This run uses the IHP SG13G2 PDK with a modified .lib file. The gates' delay, capacitance and power values were changed, so the results differ from those of the original IHP SG13G2. The other PDK files (.lef, .gds, wire RC) are unchanged.

$ cat config.mk
export PLATFORM = ihp-sg13g2
export DESIGN_NAME = wb_trace_fifo
export DESIGN_NICKNAME = d
export VERILOG_FILES = /design/src/rtl/wb_trace_pkg.sv /design/src/rtl/wb_trace_fifo_core.sv /design/src/rtl/wb_trace_fifo.sv
export SDC_FILE = /design/constraint.sdc
export NUM_CORES = 1
export LEC_CHECK = 0
export BUFFER_PORTS_ARGS = -buffer_cell sg13g2_buf_4
export CAP_MARGIN = 5
export CORE_MARGIN = 17
export CORE_UTILIZATION = 51
export CTS_BUF_LIST = sg13g2_buf_16
export CTS_CLUSTER_SIZE = 7
export DETAILED_ROUTE_END_ITERATION = 12
export HOLD_SLACK_MARGIN = 0.1
export LIB_FILES = /design/modified/sg13g2_stdcell_typ_1p20V_25C.lib
export PLACE_DENSITY = 0.72
export SLEW_MARGIN = 20
export SYNTH_ARGS = -nofsm -noshare
export SYNTH_HDL_FRONTEND = slang
export SYNTH_SLANG_ARGS = --single-unit
$ cat constraint.sdc
create_clock -name clk -period 1.7 [get_ports clk]
set_input_delay 0 -clock clk [delete_from_list [all_inputs] [get_ports clk]]
set_output_delay 0 -clock clk [all_outputs]
set_load 0.005 [all_outputs]
$ cat src/rtl/wb_trace_pkg.sv
// Shared defaults and trace entry layout for the writeback trace FIFO.
// Latency: n/a (types and helpers only).
// Backpressure: n/a.
package wb_trace_pkg;

    localparam int TRACE_DEPTH  = 8;
    localparam int TRACE_DATA_W = 32;
    localparam int TRACE_RD_W   = 5;
    localparam int TRACE_TS_W   = 16;

    // One captured writeback, packed as {rd, data, ts} from MSB to LSB
    typedef struct packed {
        logic [TRACE_RD_W-1:0]   rd;
        logic [TRACE_DATA_W-1:0] data;
        logic [TRACE_TS_W-1:0]   ts;
    } trace_entry_t;

    // Increment that sticks at all-ones instead of wrapping
    function automatic logic [7:0] sat_inc8(input logic [7:0] v);
        return (v == 8'hFF) ? v : v + 8'd1;
    endfunction

endpackage

$ cat src/rtl/wb_trace_fifo_core.sv
// Generic synchronous FIFO: storage, wrap-around pointers and occupancy count.
// Latency: a pushed word is visible on dout the cycle after the push.
// Backpressure: push while full is ignored unless a pop happens the same cycle.
module wb_trace_fifo_core #(
    parameter int DEPTH = 8,
    parameter int W     = 32
) (
    input  logic                     clk,
    input  logic                     reset,
    input  logic                     clear,
    input  logic                     push,
    input  logic                     pop,
    input  logic [W-1:0]             din,
    output logic [W-1:0]             dout,
    output logic                     full,
    output logic                     empty,
    output logic [$clog2(DEPTH):0]   count
);

    localparam int AW = $clog2(DEPTH);

    logic [W-1:0]  mem [DEPTH];
    logic [AW-1:0] wr_ptr;
    logic [AW-1:0] rd_ptr;
    logic [AW:0]   cnt;
    logic          do_push;
    logic          do_pop;

    assign full    = (cnt == (AW+1)'(DEPTH));
    assign empty   = (cnt == '0);
    assign do_pop  = pop & ~empty;
    assign do_push = push & (~full | do_pop);
    assign count   = cnt;

    // Head is forced to zero when empty so the outputs read clean after reset/clear
    assign dout = empty ? '0 : mem[rd_ptr];

    // Storage write at the tail; flushes and resets cancel the write
    always_ff @(posedge clk) begin
        if (!reset && !clear && do_push) begin
            mem[wr_ptr] <= din;
        end
    end

    // Pointer and occupancy update; power-of-two depth lets pointers wrap naturally
    always_ff @(posedge clk) begin
        if (reset || clear) begin
            wr_ptr <= '0;
            rd_ptr <= '0;
            cnt    <= '0;
        end else begin
            if (do_push) begin
                wr_ptr <= wr_ptr + 1'b1;
            end
            if (do_pop) begin
                rd_ptr <= rd_ptr + 1'b1;
            end
            case ({do_push, do_pop})
                2'b10:   cnt <= cnt + 1'b1;
                2'b01:   cnt <= cnt - 1'b1;
                default: cnt <= cnt;
            endcase
        end
    end

endmodule

$ cat src/rtl/wb_trace_fifo.sv
// Captures CPU writebacks with a cycle timestamp into a FIFO for trace readout.
// Latency: a captured writeback appears on out_* one cycle after capture, no bypass.
// Backpressure: out_valid/out_ready; captures into a full FIFO without a pop are dropped and counted.
module wb_trace_fifo
    import wb_trace_pkg::*;
#(
    parameter int DEPTH   = TRACE_DEPTH,
    parameter int DATA_W  = TRACE_DATA_W,
    parameter int RD_W    = TRACE_RD_W,
    parameter int TS_W    = TRACE_TS_W,
    parameter int SKIP_X0 = 1
) (
    input  logic                   clk,
    input  logic                   reset,
    input  logic                   clear,
    input  logic                   wb_we,
    input  logic [RD_W-1:0]        wb_rd,
    input  logic [DATA_W-1:0]      wb_result,
    output logic                   out_valid,
    input  logic                   out_ready,
    output logic [RD_W-1:0]        out_rd,
    output logic [DATA_W-1:0]      out_data,
    output logic [TS_W-1:0]        out_ts,
    output logic [$clog2(DEPTH):0] count,
    output logic [7:0]             drop_cnt,
    output logic                   overflow
);

    localparam int E_W = RD_W + DATA_W + TS_W;

    logic [TS_W-1:0] ts;
    logic            capture;
    logic            pop;
    logic            full;
    logic            empty;
    logic            drop;
    logic [E_W-1:0]  head;

    // Register 0 writes are architecturally void, so optionally filter them out
    assign capture = wb_we && !((SKIP_X0 != 0) && (wb_rd == '0));
    assign pop     = out_ready & out_valid;
    assign drop    = capture & full & ~pop;

    assign out_valid = ~empty;
    assign {out_rd, out_data, out_ts} = head;

    wb_trace_fifo_core #(
        .DEPTH (DEPTH),
        .W     (E_W)
    ) u_core (
        .clk   (clk),
        .reset (reset),
        .clear (clear),
        .push  (capture),
        .pop   (out_ready),
        .din   ({wb_rd, wb_result, ts}),
        .dout  (head),
        .full  (full),
        .empty (empty),
        .count (count)
    );

    // Free-running timestamp; clear leaves it running, only reset restarts it
    always_ff @(posedge clk) begin
        if (reset) begin
            ts <= '0;
        end else begin
            ts <= ts + 1'b1;
        end
    end

    // Lost-capture accounting: saturating counter plus sticky flag
    always_ff @(posedge clk) begin
        if (reset || clear) begin
            drop_cnt <= '0;
            overflow <= 1'b0;
        end else if (drop) begin
            drop_cnt <= sat_inc8(drop_cnt);
            overflow <= 1'b1;
        end
    end

endmodule

$ cat ihp-sg13g2_excerpts/config.mk
# Some lines of ihp-sg13g2/config.mk
# A value set with ?= is a default, which the design's own settings replace.
export DONT_USE_CELLS += \
sg13g2_lgcp_1 \
sg13g2_sighold \
sg13g2_slgcp_1 \
sg13g2_dfrbp_2
export IO_PLACER_V ?= Metal2
export IO_PLACER_H ?= Metal3
export MIN_ROUTING_LAYER    ?= Metal2
export MAX_ROUTING_LAYER    ?= Metal5
$ cat ihp-sg13g2_excerpts/tech.lef
# Some lines of ihp-sg13g2/lef/sg13g2_tech.lef
LAYER Metal2
  TYPE ROUTING ;
  DIRECTION VERTICAL ;
  PITCH 0.48 ;
  WIDTH 0.20 ;
END Metal2
LAYER Metal3
  TYPE ROUTING ;
  DIRECTION HORIZONTAL ;
  PITCH 0.42 ;
  WIDTH 0.20 ;
END Metal3
LAYER Metal4
  TYPE ROUTING ;
  DIRECTION VERTICAL ;
  PITCH 0.48 ;
  WIDTH 0.20 ;
END Metal4
LAYER Metal5
  TYPE ROUTING ;
  DIRECTION HORIZONTAL ;
  PITCH 0.42 ;
  WIDTH 0.20 ;
END Metal5
# Some lines of ihp-sg13g2/lef/sg13g2_stdcell.lef
SITE CoreSite
  CLASS CORE ;
  SIZE 0.48 BY 3.78 ;
END CoreSite
$ cat ihp-sg13g2_excerpts/setRC.tcl
# Some lines of ihp-sg13g2/setRC.tcl
# Resistance in kohm and capacitance in pF, per um of wire. Final timing uses extracted values instead.
set_layer_rc -layer Metal2 -resistance 2.53519E-03 -capacitance 1.69121E-04
set_layer_rc -layer Metal3 -resistance 1.54329E-03 -capacitance 1.82832E-04
set_layer_rc -layer Metal4 -resistance 6.31424E-04 -capacitance 1.66454E-04
set_layer_rc -layer Metal5 -resistance 6.84051E-04 -capacitance 8.57431E-05
set_wire_rc -signal -resistance 2.07259E-03 -capacitance 1.73072E-04
set_wire_rc -clock -resistance 2.48603E-03 -capacitance 1.44812E-04
$ cat ihp-sg13g2_excerpts/modified/cells.lib
/* modified .lib (not the original values) */
/* Excerpt of the modified library that the flow read. Cells: for some kinds of gate, the type with
   the most instances after synthesis (run 1). It also covers part of the worst setup path after
   synthesis (run 1). Delay tables are given for some arcs of that path, cut to the rows and columns
   near its slews and loads. Where several tables fit an arc's edges, the slowest sets its delay;
   tables that set no delay on this path are left out. Further tables are examples, with their first
   few index points only. Other cells, attributes and tables are omitted. */
/* /design/modified/sg13g2_stdcell_typ_1p20V_25C.lib (modified) */
library (sg13g2_stdcell_typ_1p20V_25C) {
  delay_model : table_lookup;
  capacitive_load_unit (1,pf);
  leakage_power_unit : "1pW";
  time_unit : "1ns";
  voltage_unit : "1V";
  nom_voltage : 1.2;
  power_lut_template (POWER_7x7ds1) {
    variable_1 : input_transition_time;
    variable_2 : total_output_net_capacitance;
  }
  lu_table_template (TIMING_DELAY_7x7ds1) {
    variable_1 : input_net_transition;
    variable_2 : total_output_net_capacitance;
  }
  power_lut_template (passive_POWER_7x1ds1) {
    variable_1 : input_transition_time;
  }
  cell (sg13g2_a21oi_1) {
    area : 9.072;
    cell_leakage_power : 68.6862;
    pin (Y) {
      direction : "output";
      function : "!((A1*A2)+B1)";
    }
    pin (A1) {
      direction : "input";
      capacitance : 0.00412907;
      rise_capacitance : 0.00409071;
      fall_capacitance : 0.00416743;
    }
    pin (A2) {
      direction : "input";
      capacitance : 0.0041778;
      rise_capacitance : 0.00424127;
      fall_capacitance : 0.00411433;
    }
    pin (B1) {
      direction : "input";
      capacitance : 0.00394326;
      rise_capacitance : 0.00403986;
      fall_capacitance : 0.00384667;
    }
  }
  cell (sg13g2_a221oi_1) {
    area : 14.5152;
    pin (Y) {
      direction : "output";
      function : "!((A1*A2)+(B1*B2)+C1)";
      timing () {
        related_pin : "B1";
        timing_sense : negative_unate;
        timing_type : combinational;
        when : "(A1 * !A2 * B2 * !C1)";
        cell_rise (TIMING_DELAY_7x7ds1) {
          index_1 ("0.0186, 0.0966");
          index_2 ("0.001, 0.0234");
          values ( \
            "0.117386, 0.364365", \
            "0.150189, 0.400919" \
          );
        }
      }
    }
    pin (A1) {
      direction : "input";
      capacitance : 0.00406417;
      rise_capacitance : 0.00402951;
      fall_capacitance : 0.00409883;
    }
    pin (A2) {
      direction : "input";
      capacitance : 0.00411338;
      rise_capacitance : 0.00417954;
      fall_capacitance : 0.00404724;
    }
    pin (B1) {
      direction : "input";
      capacitance : 0.00400661;
      rise_capacitance : 0.00399521;
      fall_capacitance : 0.004018;
    }
    pin (B2) {
      direction : "input";
      capacitance : 0.00413821;
      rise_capacitance : 0.00422679;
      fall_capacitance : 0.00404964;
    }
    pin (C1) {
      direction : "input";
      capacitance : 0.00391258;
      rise_capacitance : 0.00401872;
      fall_capacitance : 0.00380645;
    }
  }
  cell (sg13g2_and2_1) {
    area : 9.072;
    cell_leakage_power : 68.805;
    pin (X) {
      direction : "output";
      function : "(A*B)";
      timing () {
        related_pin : "A";
        timing_sense : positive_unate;
        timing_type : combinational;
        cell_rise (TIMING_DELAY_7x7ds1) {
          index_1 ("0.0186, 0.0966");
          index_2 ("0.001, 0.0234, 0.039");
          values ( \
            "0.0497231, 0.101311, 0.134089", \
            "0.0738654, 0.126184, 0.158904" \
          );
        }
      }
    }
    pin (A) {
      direction : "input";
      capacitance : 0.00264426;
      rise_capacitance : 0.00264614;
      fall_capacitance : 0.00264237;
    }
    pin (B) {
      direction : "input";
      capacitance : 0.00263756;
      rise_capacitance : 0.00269308;
      fall_capacitance : 0.00258205;
    }
  }
  cell (sg13g2_buf_1) {
    area : 7.2576;
    cell_leakage_power : 76.1187;
    pin (X) {
      direction : "output";
      function : "A";
      internal_power () {
        related_pin : "A";
        rise_power (POWER_7x7ds1) {
          index_1 ("0.0186, 0.0966");
          index_2 ("0.001, 0.0234, 0.039");
          values ( \
            "0.00285721, 0.00306221, 0.00305695", \
            "0.00272152, 0.00288955, 0.00292795" \
          );
        }
      }
    }
    pin (A) {
      direction : "input";
      capacitance : 0.00271607;
      rise_capacitance : 0.00275128;
      fall_capacitance : 0.00268086;
    }
  }
  cell (sg13g2_buf_4) {
    area : 14.5152;
    pin (X) {
      direction : "output";
      function : "A";
      timing () {
        related_pin : "A";
        timing_sense : positive_unate;
        timing_type : combinational;
        cell_rise (TIMING_DELAY_7x7ds1) {
          index_1 ("0.0966, 0.174");
          index_2 ("0.001, 0.0936");
          values ( \
            "0.112562, 0.189354", \
            "0.142069, 0.221334" \
          );
        }
      }
    }
    pin (A) {
      direction : "input";
      capacitance : 0.00444258;
      rise_capacitance : 0.00463104;
      fall_capacitance : 0.00425413;
    }
  }
  cell (sg13g2_dfrbpq_1) {
    area : 48.9888;
    cell_leakage_power : 270.573;
    pin (Q) {
      direction : "output";
      function : "IQ";
      timing () {
        related_pin : "CLK";
        timing_sense : non_unate;
        timing_type : rising_edge;
        cell_fall (TIMING_DELAY_7x7ds1) {
          index_1 ("0.0186, 0.0966, 0.174");
          index_2 ("0.001, 0.0234");
          values ( \
            "0.107999, 0.146383", \
            "0.134326, 0.172797", \
            "0.152024, 0.190475" \
          );
        }
      }
    }
    pin (CLK) {
      direction : "input";
      capacitance : 0.00415452;
      rise_capacitance : 0.00445403;
      fall_capacitance : 0.0038051;
      internal_power () {
        rise_power (passive_POWER_7x1ds1) {
          index_1 ("0.0186, 0.0966");
          values ( \
            "0.00684902, 0.00660951" \
          );
        }
      }
    }
    pin (D) {
      direction : "input";
      capacitance : 0.00212943;
      rise_capacitance : 0.00211429;
      fall_capacitance : 0.00214458;
    }
    pin (RESET_B) {
      direction : "input";
      capacitance : 0.00762999;
      rise_capacitance : 0.00764488;
      fall_capacitance : 0.00761757;
    }
    ff (IQ,IQN) {
      clear : "RESET_B'";
      clocked_on : "CLK";
      next_state : "D";
    }
  }
  cell (sg13g2_inv_1) {
    area : 5.4432;
    cell_leakage_power : 34.0217;
    pin (Y) {
      direction : "output";
      function : "!(A)";
      timing () {
        related_pin : "A";
        timing_sense : negative_unate;
        timing_type : combinational;
        cell_rise (TIMING_DELAY_7x7ds1) {
          index_1 ("0.0186, 0.0966");
          index_2 ("0.001, 0.0234");
          values ( \
            "0.0236494, 0.0976314", \
            "0.0458084, 0.146486" \
          );
        }
      }
    }
    pin (A) {
      direction : "input";
      capacitance : 0.00286745;
      rise_capacitance : 0.0029192;
      fall_capacitance : 0.00281571;
    }
  }
  cell (sg13g2_mux2_1) {
    area : 18.144;
    cell_leakage_power : 184.754;
    pin (X) {
      direction : "output";
      function : "(!S*A0)+(S*A1)";
      timing () {
        related_pin : "S";
        timing_sense : negative_unate;
        timing_type : combinational;
        when : "(A0 * !A1)";
        cell_rise (TIMING_DELAY_7x7ds1) {
          index_1 ("0.0186, 0.0966");
          index_2 ("0.001, 0.0234");
          values ( \
            "0.0889827, 0.142299", \
            "0.114625, 0.168021" \
          );
        }
      }
      internal_power () {
        related_pin : "S";
        rise_power (POWER_7x7ds1) {
          index_1 ("0.0186, 0.0966, 0.174");
          index_2 ("0.001, 0.0234");
          values ( \
            "0.00444762, 0.00463411", \
            "0.00440286, 0.0045799", \
            "0.00438757, 0.00452992" \
          );
        }
      }
    }
    pin (A0) {
      direction : "input";
      capacitance : 0.0030308;
      rise_capacitance : 0.00307708;
      fall_capacitance : 0.00298451;
    }
    pin (A1) {
      direction : "input";
      capacitance : 0.00314422;
      rise_capacitance : 0.00319032;
      fall_capacitance : 0.00309813;
    }
    pin (S) {
      direction : "input";
      capacitance : 0.00550484;
      rise_capacitance : 0.00555528;
      fall_capacitance : 0.00545439;
    }
  }
  cell (sg13g2_nand2_1) {
    area : 7.2576;
    cell_leakage_power : 43.8726;
    pin (Y) {
      direction : "output";
      function : "!(A*B)";
    }
    pin (A) {
      direction : "input";
      capacitance : 0.00430004;
      rise_capacitance : 0.00436218;
      fall_capacitance : 0.00423789;
    }
    pin (B) {
      direction : "input";
      capacitance : 0.0044374;
      rise_capacitance : 0.00461308;
      fall_capacitance : 0.0042617;
    }
  }
  cell (sg13g2_nand4_1) {
    area : 10.8864;
    pin (Y) {
      direction : "output";
      function : "!(A*B*C*D)";
      timing () {
        related_pin : "B";
        timing_sense : negative_unate;
        timing_type : combinational;
        cell_fall (TIMING_DELAY_7x7ds1) {
          index_1 ("0.0186, 0.0966");
          index_2 ("0.001, 0.0234");
          values ( \
            "0.0641009, 0.224278", \
            "0.0873941, 0.253103" \
          );
        }
      }
    }
    pin (A) {
      direction : "input";
      capacitance : 0.00427783;
      rise_capacitance : 0.00432468;
      fall_capacitance : 0.00423097;
    }
    pin (B) {
      direction : "input";
      capacitance : 0.00448541;
      rise_capacitance : 0.0046294;
      fall_capacitance : 0.0043414;
    }
    pin (C) {
      direction : "input";
      capacitance : 0.00451331;
      rise_capacitance : 0.00467625;
      fall_capacitance : 0.00435038;
    }
    pin (D) {
      direction : "input";
      capacitance : 0.00446902;
      rise_capacitance : 0.00465069;
      fall_capacitance : 0.00428736;
    }
  }
  cell (sg13g2_nor2_1) {
    area : 7.2576;
    cell_leakage_power : 58.0465;
    pin (Y) {
      direction : "output";
      function : "!(A+B)";
    }
    pin (A) {
      direction : "input";
      capacitance : 0.00425695;
      rise_capacitance : 0.00421705;
      fall_capacitance : 0.00429685;
    }
    pin (B) {
      direction : "input";
      capacitance : 0.00408668;
      rise_capacitance : 0.00418988;
      fall_capacitance : 0.00398348;
    }
  }
  cell (sg13g2_nor2b_2) {
    area : 12.7008;
    pin (Y) {
      direction : "output";
      function : "!(A+!B_N)";
      timing () {
        related_pin : "B_N";
        timing_sense : positive_unate;
        timing_type : combinational;
        cell_fall (TIMING_DELAY_7x7ds1) {
          index_1 ("0.0186, 0.0966");
          index_2 ("0.001, 0.0468");
          values ( \
            "0.0693491, 0.128479", \
            "0.105772, 0.165941" \
          );
        }
      }
    }
    pin (A) {
      direction : "input";
      capacitance : 0.00794031;
      rise_capacitance : 0.00815917;
      fall_capacitance : 0.00772146;
    }
    pin (B_N) {
      direction : "input";
      capacitance : 0.00375266;
      rise_capacitance : 0.00381503;
      fall_capacitance : 0.00369029;
    }
  }
  cell (sg13g2_o21ai_1) {
    area : 9.072;
    cell_leakage_power : 59.5208;
    pin (Y) {
      direction : "output";
      function : "!((A1+A2)*B1)";
      timing () {
        related_pin : "A1";
        timing_sense : negative_unate;
        timing_type : combinational;
        cell_rise (TIMING_DELAY_7x7ds1) {
          index_1 ("0.0186, 0.0966");
          index_2 ("0.001, 0.0234");
          values ( \
            "0.082215, 0.275061", \
            "0.117278, 0.314919" \
          );
        }
      }
    }
    pin (A1) {
      direction : "input";
      capacitance : 0.00343898;
      rise_capacitance : 0.00353346;
      fall_capacitance : 0.0033445;
    }
    pin (A2) {
      direction : "input";
      capacitance : 0.00340741;
      rise_capacitance : 0.00359809;
      fall_capacitance : 0.00321673;
    }
    pin (B1) {
      direction : "input";
      capacitance : 0.00327382;
      rise_capacitance : 0.00336561;
      fall_capacitance : 0.00318203;
    }
  }
  cell (sg13g2_or4_1) {
    area : 14.5152;
    cell_leakage_power : 107.975;
    pin (X) {
      direction : "output";
      function : "(A+B+C+D)";
      timing () {
        related_pin : "A";
        timing_sense : positive_unate;
        timing_type : combinational;
        cell_rise (TIMING_DELAY_7x7ds1) {
          index_1 ("0.0186, 0.0966");
          index_2 ("0.001, 0.0234, 0.039");
          values ( \
            "0.071603, 0.145422, 0.192259", \
            "0.117268, 0.190925, 0.237777" \
          );
        }
      }
    }
    pin (A) {
      direction : "input";
      capacitance : 0.00359711;
      rise_capacitance : 0.00361542;
      fall_capacitance : 0.00357881;
    }
    pin (B) {
      direction : "input";
      capacitance : 0.00347104;
      rise_capacitance : 0.00351983;
      fall_capacitance : 0.00342226;
    }
    pin (C) {
      direction : "input";
      capacitance : 0.0034255;
      rise_capacitance : 0.00349636;
      fall_capacitance : 0.00335465;
    }
    pin (D) {
      direction : "input";
      capacitance : 0.00331138;
      rise_capacitance : 0.00345633;
      fall_capacitance : 0.00316643;
    }
  }
  cell (sg13g2_tiehi) {
    area : 7.2576;
    cell_leakage_power : 35.4203;
    pin (L_HI) {
      direction : "output";
      function : "1";
    }
  }
  cell (sg13g2_xnor2_1) {
    area : 14.5152;
    cell_leakage_power : 116.86;
    pin (Y) {
      direction : "output";
      function : "!(A^B)";
      timing () {
        related_pin : "A";
        timing_sense : non_unate;
        timing_type : combinational;
        cell_rise (TIMING_DELAY_7x7ds1) {
          index_1 ("0.0186, 0.0966");
          index_2 ("0.001, 0.0234, 0.039");
          values ( \
            "0.0489565, 0.167773, 0.248712", \
            "0.073744, 0.196725, 0.277991" \
          );
        }
      }
    }
    pin (A) {
      direction : "input";
      capacitance : 0.00657749;
      rise_capacitance : 0.00661633;
      fall_capacitance : 0.00653866;
    }
    pin (B) {
      direction : "input";
      capacitance : 0.00595332;
      rise_capacitance : 0.00597824;
      fall_capacitance : 0.0059284;
    }
  }
}
(results with the modified .lib)
# --- Word level (Yosys, flattened, before mapping) ---
# Memory sizes are Yosys's and may differ from the RTL's. A register that Yosys moved wholly into a read port is not among the register bits.
# Index checks and enable logic that the tools add are counted.
totals:
  regBits: 35
  ram_bits: 424
  inputBits: 42
  out_inout_bits: 67
  wordCells: 43
  mem_count: 1
mem_list:
  columns: ["memory", "depth", "width", "rd", "rd_ports_with_merged_regs", "wr", "line_no", "source"]
  rows:
  - ["u_core.mem", 8, 53, 1, 1, 1, "wb_trace_fifo_core.sv:22", "logic [W-1:0] mem [DEPTH];"]
op_classes:
  add_sub_neg: 6
  n_eq_ne: 4
  mux: 6
  bitwise_logic: 9
  n_reduce_logical: 11
ops:
  columns: ["op", "n"]
  rows:
  - ["two-way mux 53 bit", 1]
  - ["adder 16 x 1 -> 16 bit (second input constant)", 1]
  - ["adder 8 x 1 -> 8 bit (second input constant)", 1]
  - ["equality test 8 bit (second input constant)", 1]
  - ["case mux 4 bit (2 select lines)", 1]
  - ["adder 3 x 1 -> 3 bit (second input constant)", 2]
  - ["two-way mux 3 bit", 2]
  - ["logical NOT 5 bit", 1]
  - ["adder 4 x 1 -> 4 bit (second input constant)", 1]
  - ["bitwise AND 1 bit", 4]
  - ["equality test 4 bit (second input constant)", 1]
  - ["logical NOT 4 bit", 1]
  - ["inverter 1 bit", 4]
  - ["subtractor 4 x 1 -> 4 bit (second input constant)", 1]
  - ["logical AND 1 bit", 3]
  - ["logical NOT 1 bit", 3]
  - ["equality test 2 x 1 -> 1 bit (second input constant)", 1]
  - ["equality test 2 bit (second input constant)", 1]
  - ["two-way mux 1 bit", 2]
  - ["AND reduction 2 bit", 1]
  - ["nonzero test 2 bit", 1]
  - ["logical OR 1 bit", 1]
  - ["OR 1 bit", 1]

# --- Longest topological paths before layout ---
# Gate-level depths: netlist (run 1).
depth:
  depth_word: 8
  mapped_depth: 9
  ltp_nobuf: 5

# --- Modules after synthesis ---
# Synthesis (run 1) repeated with hierarchy kept, for this count alone.
hier_totals:
  hier_cells: 1846
  hier_area_um2: 41233.9
modules_own_cells:
  columns: ["mod", "instances", "cells_each", "area_per_inst_um2", "seq_area_each_um2"]
  rows:
  - ["wb_trace_fifo_core", 1, 1709, 38929.6, 21408.1]
  - ["wb_trace_fifo", 1, 137, 2304.3, 1224.7]

# --- Worst setup path before layout (run 1) ---
# OpenSTA, ideal clock, no wires.
synth_path:
  path_type: "flip-flop to flip-flop"
  start: "reg u_core.cnt[3], in the netlist u_core.count[3]"
  end: "mem u_core.mem[4][10] (netlist bit)"
  setup_ns: 0.081
  arrival_ns: 1.183
  required_ns: 1.619
  setup_slack_ns: 0.435
  path_stages_with_launch: 10
  n_path_buf: 5
  synth_period_minus_slack_ns: 1.265
  path_cell_list: "dfrbpq_1 buf_8 nor2b_2 a221oi_1 buf_4 buf_16 nand4_1 buf_8 buf_16 mux2_1"
synth_via:
  elab_chain_cells: 8
  word_cells_on_any_way: 10
  classes_between: "1 x eq/ne; 2 x mux; 5 x bitwise; 2 x reduce/logical"
synth_rtl:
  columns: ["element", "line_no", "source"]
  rows:
  - ["start, declared", "wb_trace_fifo_core.sv:25", "logic [AW:0] cnt;"]
  - ["start signal, assigned", "wb_trace_fifo_core.sv:59", "2'b10: cnt <= cnt + 1'b1;"]
  - ["start signal, assigned", "wb_trace_fifo_core.sv:60", "2'b01: cnt <= cnt - 1'b1;"]
  - ["start signal, assigned", "wb_trace_fifo_core.sv:61", "default: cnt <= cnt;"]
  - ["logical NOT 4 bit", "wb_trace_fifo_core.sv:30", "assign empty = (cnt == '0);"]
  - ["inverter 1 bit", "wb_trace_fifo_core.sv:31", "assign do_pop = pop & ~empty;"]
  - ["bitwise AND 1 bit", "wb_trace_fifo_core.sv:31", null]
  - ["OR 1 bit *", "wb_trace_fifo_core.sv:32", "assign do_push = push & (~full | do_pop);"]
  - ["bitwise AND 1 bit *", "wb_trace_fifo_core.sv:32", null]
  - ["logical AND 1 bit *", "wb_trace_fifo_core.sv:40", "if (!reset && !clear && do_push) begin"]
  - ["two-way mux 1 bit *", "wb_trace_fifo_core.sv:40", null]
  - ["two-way mux 1 bit (not written as such) *", "wb_trace_fifo_core.sv:41", "mem[wr_ptr] <= din;"]
  - ["end, declared", "wb_trace_fifo_core.sv:22", null]
# Every way passes the cells marked *; elsewhere a longest branch is shown, timed or not.

# --- Final worst setup path (run 1) ---
layout_path:
  start: "reg u_core.cnt[2], in the netlist u_core.count[2]"
  end: "mem u_core.mem[3][11] (netlist bit)"
# Same word-level chain as after synthesis.

# --- The excerpt's cells in the synthesized netlist (run 1) ---
synth_cells_by_type:
  columns: ["cell_type", "n", "total_area_um2"]
  rows:
  - ["dfrbpq_1", 462, 22632.8]
  - ["mux2_1", 437, 7928.9]
  - ["buf_1", 86, 624.2]
  - ["nand2_1", 63, 457.2]
  - ["a21oi_1", 59, 535.2]
  - ["nor2_1", 39, 283.0]
  - ["nand4_1", 19, 206.8]
  - ["inv_1", 14, 76.2]
  - ["xnor2_1", 10, 145.2]
  - ["and2_1", 7, 63.5]
  - ["a221oi_1", 3, 43.5]
  - ["buf_4", 2, 29.0]
  - ["o21ai_1", 2, 18.1]
  - ["or4_1", 1, 14.5]
  - ["nor2b_2", 1, 12.7]
  - ["tiehi", 1, 7.3]
  - ["other types (19)", 283, 7221.3]
  - ["all cells", 1489, 40299.6]

# --- Worst setup path after synthesis (run 1), arc by arc ---
# OpenSTA, ideal clock, no wires.
synth_launch:
  path_type: "flip-flop to flip-flop"
  launch_clk_at_ns: 0.0000
synth_path_arcs:
  columns: ["cell_type", "arc", "edge_in_out", "in_slew_ns", "load_cap_pF", "arc_delay_ns"]
  rows:
  - ["dfrbpq_1", "CLK to Q", "rise to fall", 0.0000, 0.0151, 0.1259]
  - ["buf_8", "A to X", "fall to fall", 0.0384, 0.0170, 0.0782]
  - ["nor2b_2", "B_N to Y", "fall to fall", 0.0227, 0.0152, 0.0895]
  - ["a221oi_1", "B1 to Y", "fall to rise", 0.0407, 0.0046, 0.1669]
  - ["buf_4", "A to X", "rise to rise", 0.1575, 0.0347, 0.1644]
  - ["buf_16", "A to X", "rise to rise", 0.0563, 0.0460, 0.0831]
  - ["nand4_1", "B to Y", "rise to fall", 0.0270, 0.0101, 0.1320]
  - ["buf_8", "A to X", "fall to fall", 0.1384, 0.1170, 0.1558]
  - ["buf_16", "A to X", "fall to fall", 0.0614, 0.0545, 0.0931]
  - ["mux2_1", "S to X", "fall to rise", 0.0275, 0.0021, 0.0946]
synth_capture:
  arrival_ns: 1.1835
  required_ns: 1.6185
  setup_slack_ns: 0.4351

(results with the modified .lib)
==> results of run 1 <==
-- worst max-delay path, delay by kind of cell (launching register included) --
kind                   cells  cell delay, ps
and+or+nand+nor            2             260
AOI/OAI and AO/OA          1             220
buffers and inverters      4             650
DFF                        1             220
muxes                      1             140
-- logic make-up after synthesis --
logic type	after synthesis	share of synthesized area (%)
muxes	543	29.7
AOI/OAI and AO/OA	68	1.61
buffers and inverters	184	7.30
DFF	462	56.2
other	1	0.0180
and+or+nand+nor	213	4.56
xor gates and xnor gates	18	0.648
-- flip-flops by register name, indices dropped and copies added (netlist names), named ones only --
name / cells
drop_cnt: 8
overflow: 1
ts: 16
u_core.count: 4
u_core.mem: 424
u_core.rd_ptr: 3
u_core.wr_ptr: 3
-- metal layers --
layer / wire length (um) / part of all wire, % / GRT usage, %
Metal2: 35100 / 52 / 20.7
Metal3: 31600 / 47 / 15.4
Metal4: 653 / 0.97 / 0
Metal5: 1 / 0.0015 / 0
-- area by class of cell --
class | instances | area, um^2
Multi-Input combinational cell | 842 | 14700
Clock buffer | 97 | 4400
Fill cell | 3387 | 28300
Sequential cell | 462 | 22600
Tie cell | 462 | 3350
Inverter | 16 | 90.7
Timing Repair Buffer | 336 | 3950
-- repair_timing --
item	CTS	global route
gates resized for setup	6	10
setup endpoints to repair	49	24
hold buffers	41	0
endpoints found under the hold margin	318	0
pin swaps	1	2
setup buffers	1	2
-- Yosys cell counts (all sizes together), types with 7 or more instances --
master,count
a21oi,60
and2,7
buf,168
dfrbpq,462
inv,16
mux2,437
mux4,106
nand2,63
nand2b,53
nand3,9
nand4,19
nor2,40
nor4,10
xnor2,10
xor2,8
-- through the flow --
| step | instance area, um^2 | setup WS, ps |
|---|---|---|
| after floorplan | 43600 | 435 |
| after global placement | 44000 | 66.9 |
| after detailed placement | 44000 | 59.5 |
| after CTS | 49100 | 35.5 |
| after global routing | 49200 | 7.70 |
| final | 49200 | 127 |
-- power groups by stage --
| stage | clock network, mW | registers, mW | logic (mW) |
|---|---|---|---|
| 2_1_floorplan | 0 | 9.77 | 0.767 |
| 3_3_place_gp | 0 | 9.85 | 0.977 |
| 3_5_place_dp | 0 | 9.86 | 0.993 |
| 4_1_cts | 8.67 | 9.78 | 1.05 |
| 5_1_grt | 9.08 | 9.82 | 1.19 |
| 6_report | 8.59 | 9.78 | 1.06 |
-- worst max path at each step --
stage | from | cells past startpoint | to
5_1_grt | register | 7 | out_data[3]
4_1_cts | register | 6 | out_ts[15]
3_5_place_dp | u_core.count[0]$_SDFFE_PP0P_ | 6 | out_ts[14]
6_report | u_core.count[2]$_SDFFE_PP0P_ | 8 | u_core.mem[3][11]$_DFFE_PP_
2_1_floorplan | u_core.count[3]$_SDFFE_PP0P_ | 9 | u_core.mem[4][10]$_DFFE_PP_
3_3_place_gp | u_core.count[0]$_SDFFE_PP0P_ | 6 | out_ts[14]
==> metrics.csv, run 1 <==
metric;value;unit
DRT Wirelength;67400;um
pin count of the biggest net entering global routing;17;
final non-filler cell total;2215;
DRC;0;
Die Y;315;um
leading cell type in the layout, fill and taps excluded;tiehi;
number of global-route vias before repair;14400;
Slew @ Worst Pin;388;ps
reg2reg start;u_core.count[2]$_SDFFE_PP0P_;
later-pin clock latency in the skew report;350;ps
Hold Startpoint;u_core.mem[0][5]$_DFFE_PP_;
full die area;99300;um^2
GPL Wtd Cong;0.488;
P per Cell Area;395;nW/um^2
slowest library cell on the worst path;dfrbpq_1;
post-DR vias/cell;5.77;
final setup TNS;0;ps
combinational power share;5.4;%
Critical Path Start Type;register;
r2r endpoint;u_core.mem[3][11]$_DFFE_PP_;
P_int;14.1;mW
Crit. End Element;register;
CP max stage delay;220;ps
WHS;226;ps
First-pass DRT Iterations;4;
gr ovfl total;0;
clock-pin slew on the worst setup and hold paths;30;ps
final slew viol count;0;
initial antenna violation count;0;
CP Data Arrival Time;1830;ps
worst-case clock skew;10.9;ps
sequential area share after synthesis;56.2;%
Initial Util;52.0;%
WHS Path Cells;1;
synthesized cell area;40300;um^2
most repeated library cell on the critical path;buf_1;
clock network power share;44.2;%
Switch Pwr;5.31;mW
Post-Synthesis Cells;1489;
FMAX;0.636;GHz
period utilization;92.5;%
worst vdd ir;4250;uV
Longest Clk Path Bufs;3;
Detailed Route Iter0 Violations;411;
TritonCTS clock tree;built;
Final Critical Period;1570;ps
final hold violations;0;
cell taking the most area after synthesis;dfrbpq_1;
via count;12800;
placed insts;2074;
DRT antenna net count;0;
sequential share of power;50.4;%
I/O pins;109;
Ys Warns;1;
Synth Flop Type;dfrbpq_1;
Tap Cells;0;
depth of the CTS H-tree;4;
crit path cell chain;nor3_2, a221oi_1, buf_2, buf_1, nand4_1, buf_4, buf_1, mux2_1;
Sw Share;27.4;%
Row Count;73;
Register-to-Register Setup Slack;130;ps
die width;315;um
R2R depth;8;
status;complete, but fails checks;
most frequent cells in the layout;tiehi, dfrbpq_1, mux2_1;
Hold/Removal Path Class;register to register;
port buffer count;108;
syn avg cell area;27.1;um^2
clk root buf;buf_16;
Leak;1350;nW
max_cap viols;0;
clock tree sinks;462;
worst setup path class;register to register;
All-Layer GR Usage;8.91;%
headroom to the max-slew limit;84.5;%
Avg WL per Cell;30.4;um
Final setup viols;0;
Area contributors post-synth;dfrbpq_1, mux2_1, mux4_1;
CP Max Fanout;8;
Nets;2245;
antenna cell count;0;
RSZ-0062 raised after global routing;false;
Core Util, Final;63.5;%
Hold EP;u_core.mem[0][5]$_DFFE_PP_;
Area Overhead vs Synth;22.0;%
failing checks;max-fanout violations;
#FFs+latches synth;462;
Pwr Total;19.4;mW
core area;77500;um^2
first-pass GRT wire length;104000;um
Num CTS Buffers;83;
dpl hpwl;48700;um
top cell type's share of synthesized area;56.2;%
CP Data Required Time;1950;ps
share of layout cells above drive strength 1;13.8;%
Synth cell types;35;
pins over their fanout limit;1;
(Power assumes the default switching activity.)
==> inputs of run 2 (changes only) <==
==> constraint.sdc (replaced) <==
create_clock -name clk -period 1.59 [get_ports clk]
set_input_delay 0 -clock clk [delete_from_list [all_inputs] [get_ports clk]]
set_output_delay 0 -clock clk [all_outputs]
set_load 0.005 [all_outputs]
(results with the modified .lib)
==> run 2 against run 1 <==
Net effect: the flow still finishes with violations (max-fanout violations); wire length about the same; clock power increased by 6.8%; combinational power increased by 8%; sequential share of layout area decreased by 0.26 points; total power increased by 6.9%; clock skew decreased by 4.5 ps; first-iteration DRC count increased by 20%; critical path depth unchanged; fmax increased by 4.4%; critical path type unchanged; largest power group unchanged; highest routed layer is now Metal4.
==> metrics.csv, run 2 (synthesized netlist as in run 1, its figures left out) <==
metric;value;unit;change
status;complete, but fails checks;;
failing checks;max-fanout violations;;
final slew viol count;0;;unchanged
Final setup viols;0;;unchanged
FMAX;0.664;GHz;+4.4%
Longest Clk Path Bufs;3;;unchanged
Pwr Total;20.8;mW;+6.9%
worst vdd ir;6210;uV;+46%
Metal4 Wirelength;580;um;-11%
Metal2 WL;36100;um;+2.9%
Metal3 routed WL;30700;um;-3.1%
headroom to the max-slew limit;84.4;%;-0.14 points
Num CTS Buffers;83;;unchanged
top flop regs;u_core.mem (424), ts (16), drop_cnt (8);;
clk root buf;buf_16;;
P per Cell Area;420;nW/um^2;+6.3%
Detailed Route Iter0 Violations;492;;+20%
CP max stage delay;190;ps;-30 ps
Final Critical Period;1510;ps;-66.6 ps
clock tree sinks;462;;unchanged
CP Data Arrival Time;1770;ps;-60 ps
most repeated library cell on the critical path;buf_2;;
DRT Wirelength;67400;um;about the same
All-Layer GR Usage;8.93;%;+0.013 points
pins over their fanout limit;1;;unchanged
antenna cell count;0;;unchanged
die width;315;um;unchanged
number of global-route vias before repair;14400;;+0.15%
Initial Util;52.0;%;unchanged
Area Overhead vs Synth;22.7;%;
worst setup path class;register to register;;
Die Y;315;um;unchanged
full die area;99300;um^2;unchanged
gr ovfl total;0;;unchanged
CP Buf/Inv Count;4;;unchanged
final non-filler cell total;2219;;+0.18%
Core Util, Final;63.8;%;+0.37 points
max_cap viols;0;;unchanged
Critical Path Start Type;register;;
DRC;0;;unchanged
crit path cell chain;nor2b_2, a221oi_1, buf_2, buf_2, nand4_1, buf_1, buf_2, mux2_1;;
Hold/Removal Path Class;input port to register;;
pin count of the biggest net entering global routing;17;;unchanged
depth of the CTS H-tree;4;;unchanged
TritonCTS clock tree;built;;
I/O pins;109;;unchanged
Row Count;73;;unchanged
Design Area, Final;49500;um^2;+0.59%
largest register by flop count;u_core.mem;;
clock-pin slew on the worst setup and hold paths;30;ps;about the same
first-pass GRT wire length;105000;um;+0.55%
critical path's top delay family;buffers and inverters;;
placed insts;2078;;+0.19%
share of layout cells above drive strength 1;14.6;%;+0.79 points
placed cell area;44200;um^2;+0.42%
GPL Wtd Cong;0.499;;+2.3%
max FFs per register;424;;unchanged
Leak;1340;nW;-1.1%
First-pass DRT Iterations;4;;unchanged
later-pin clock latency in the skew report;350;ps;about the same
period utilization;94.7;%;+2.2 points
Nets;2249;;+0.18%
Slew @ Worst Pin;391;ps;+3.49 ps
leading cell type in the layout, fill and taps excluded;tiehi;;
final hold violations;0;;unchanged
DRT antenna net count;0;;unchanged
via count;12700;;-0.68%
slowest library cell on the worst path;a221oi_1;;
dpl hpwl;48800;um;about the same
most frequent cells in the layout;tiehi, dfrbpq_1, mux2_1;;
CP Data Required Time;1850;ps;-100 ps
initial antenna violation count;0;;unchanged
CP Max Fanout;8;;unchanged
post-DR vias/cell;5.72;;-0.86%
core area;77500;um^2;unchanged
Tap Cells;0;;unchanged
Crit. End Element;register;;
Avg WL per Cell;30.4;um;-0.25%
port buffer count;108;;unchanged
worst-case clock skew;6.39;ps;-4.49 ps
[run 2: cell types whose count changed in the layout (fill, tap and decap cells not counted), sizes merged]
cell,previous run,this run
buf,392,396
[run 2: area by class of cell]
| cell class | count | area, um^2 |
|---|---|---|
| fill | 3445 | 28000 |
| sequential | 462 | 22600 |
| multi-input combinational | 842 | 14800 |
| clock buffer | 97 | 4400 |
| timing repair buffer | 340 | 4210 |
| tie | 462 | 3350 |
| inverter | 16 | 90.7 |
[run 2: path summary, 6_finish.rpt]
path                                              startpoint                     endpoint  slack, ps  cells after the start
worst max-delay path            u_core.count[3]$_SDFFE_PP0P_  u_core.mem[7][33]$_DFFE_PP_         80                      8
worst min-delay path                                   wb_we     drop_cnt[7]$_SDFFE_PP0P_        170                      5
worst max register to register  u_core.count[3]$_SDFFE_PP0P_  u_core.mem[7][33]$_DFFE_PP_         80                      8
worst min register to register    u_core.mem[0][9]$_DFFE_PP_   u_core.mem[0][9]$_DFFE_PP_        230                      1
[run 2: per-stage QoR]
step | setup slack [ps] | TNS [ps] | hold WS [ps]
floorplan | 325 | 0 | 115
global placement | -214 | -47410 | 190
detailed placement | -228 | -54650 | 191
CTS | 1.45 | 0 | 112
global route | -21.1 | -184 | 155
finish | 83.9 | 0 | 169
[run 2: repair_timing]
action | in CTS | in global routing
setup buffers | 2 | 1
pin swaps | 4 | 2
resized for setup | 19 | 21
setup endpoints to repair | 387 | 415
endpoints found under the hold margin | 319 | 0
hold buffers | 41 | 0
[run 2: tightest hold or removal path, delay by kind of cell]
kind                   cells  cell delay [ps]
AND/OR/NAND/NOR            1               70
buffers and inverters      2              160
AO/OA/AOI/OAI              2              240
[run 2: report_power, final]
group,internal [mW],switching (mW)
logic,0.432,0.718
registers,10.2,0.219
clock network,4.43,4.74
total,15.1,5.68
[run 2: routing by layer]
metal / up-vias / GRT usage, % / part of all wire, %
Metal5: - / 0 / 0
Metal4: 0 / 0 / 0.86
Metal3: 93 / 14.9 / 45
Metal2: 5795 / 21.3 / 54
Metal1: 6813 / - / -
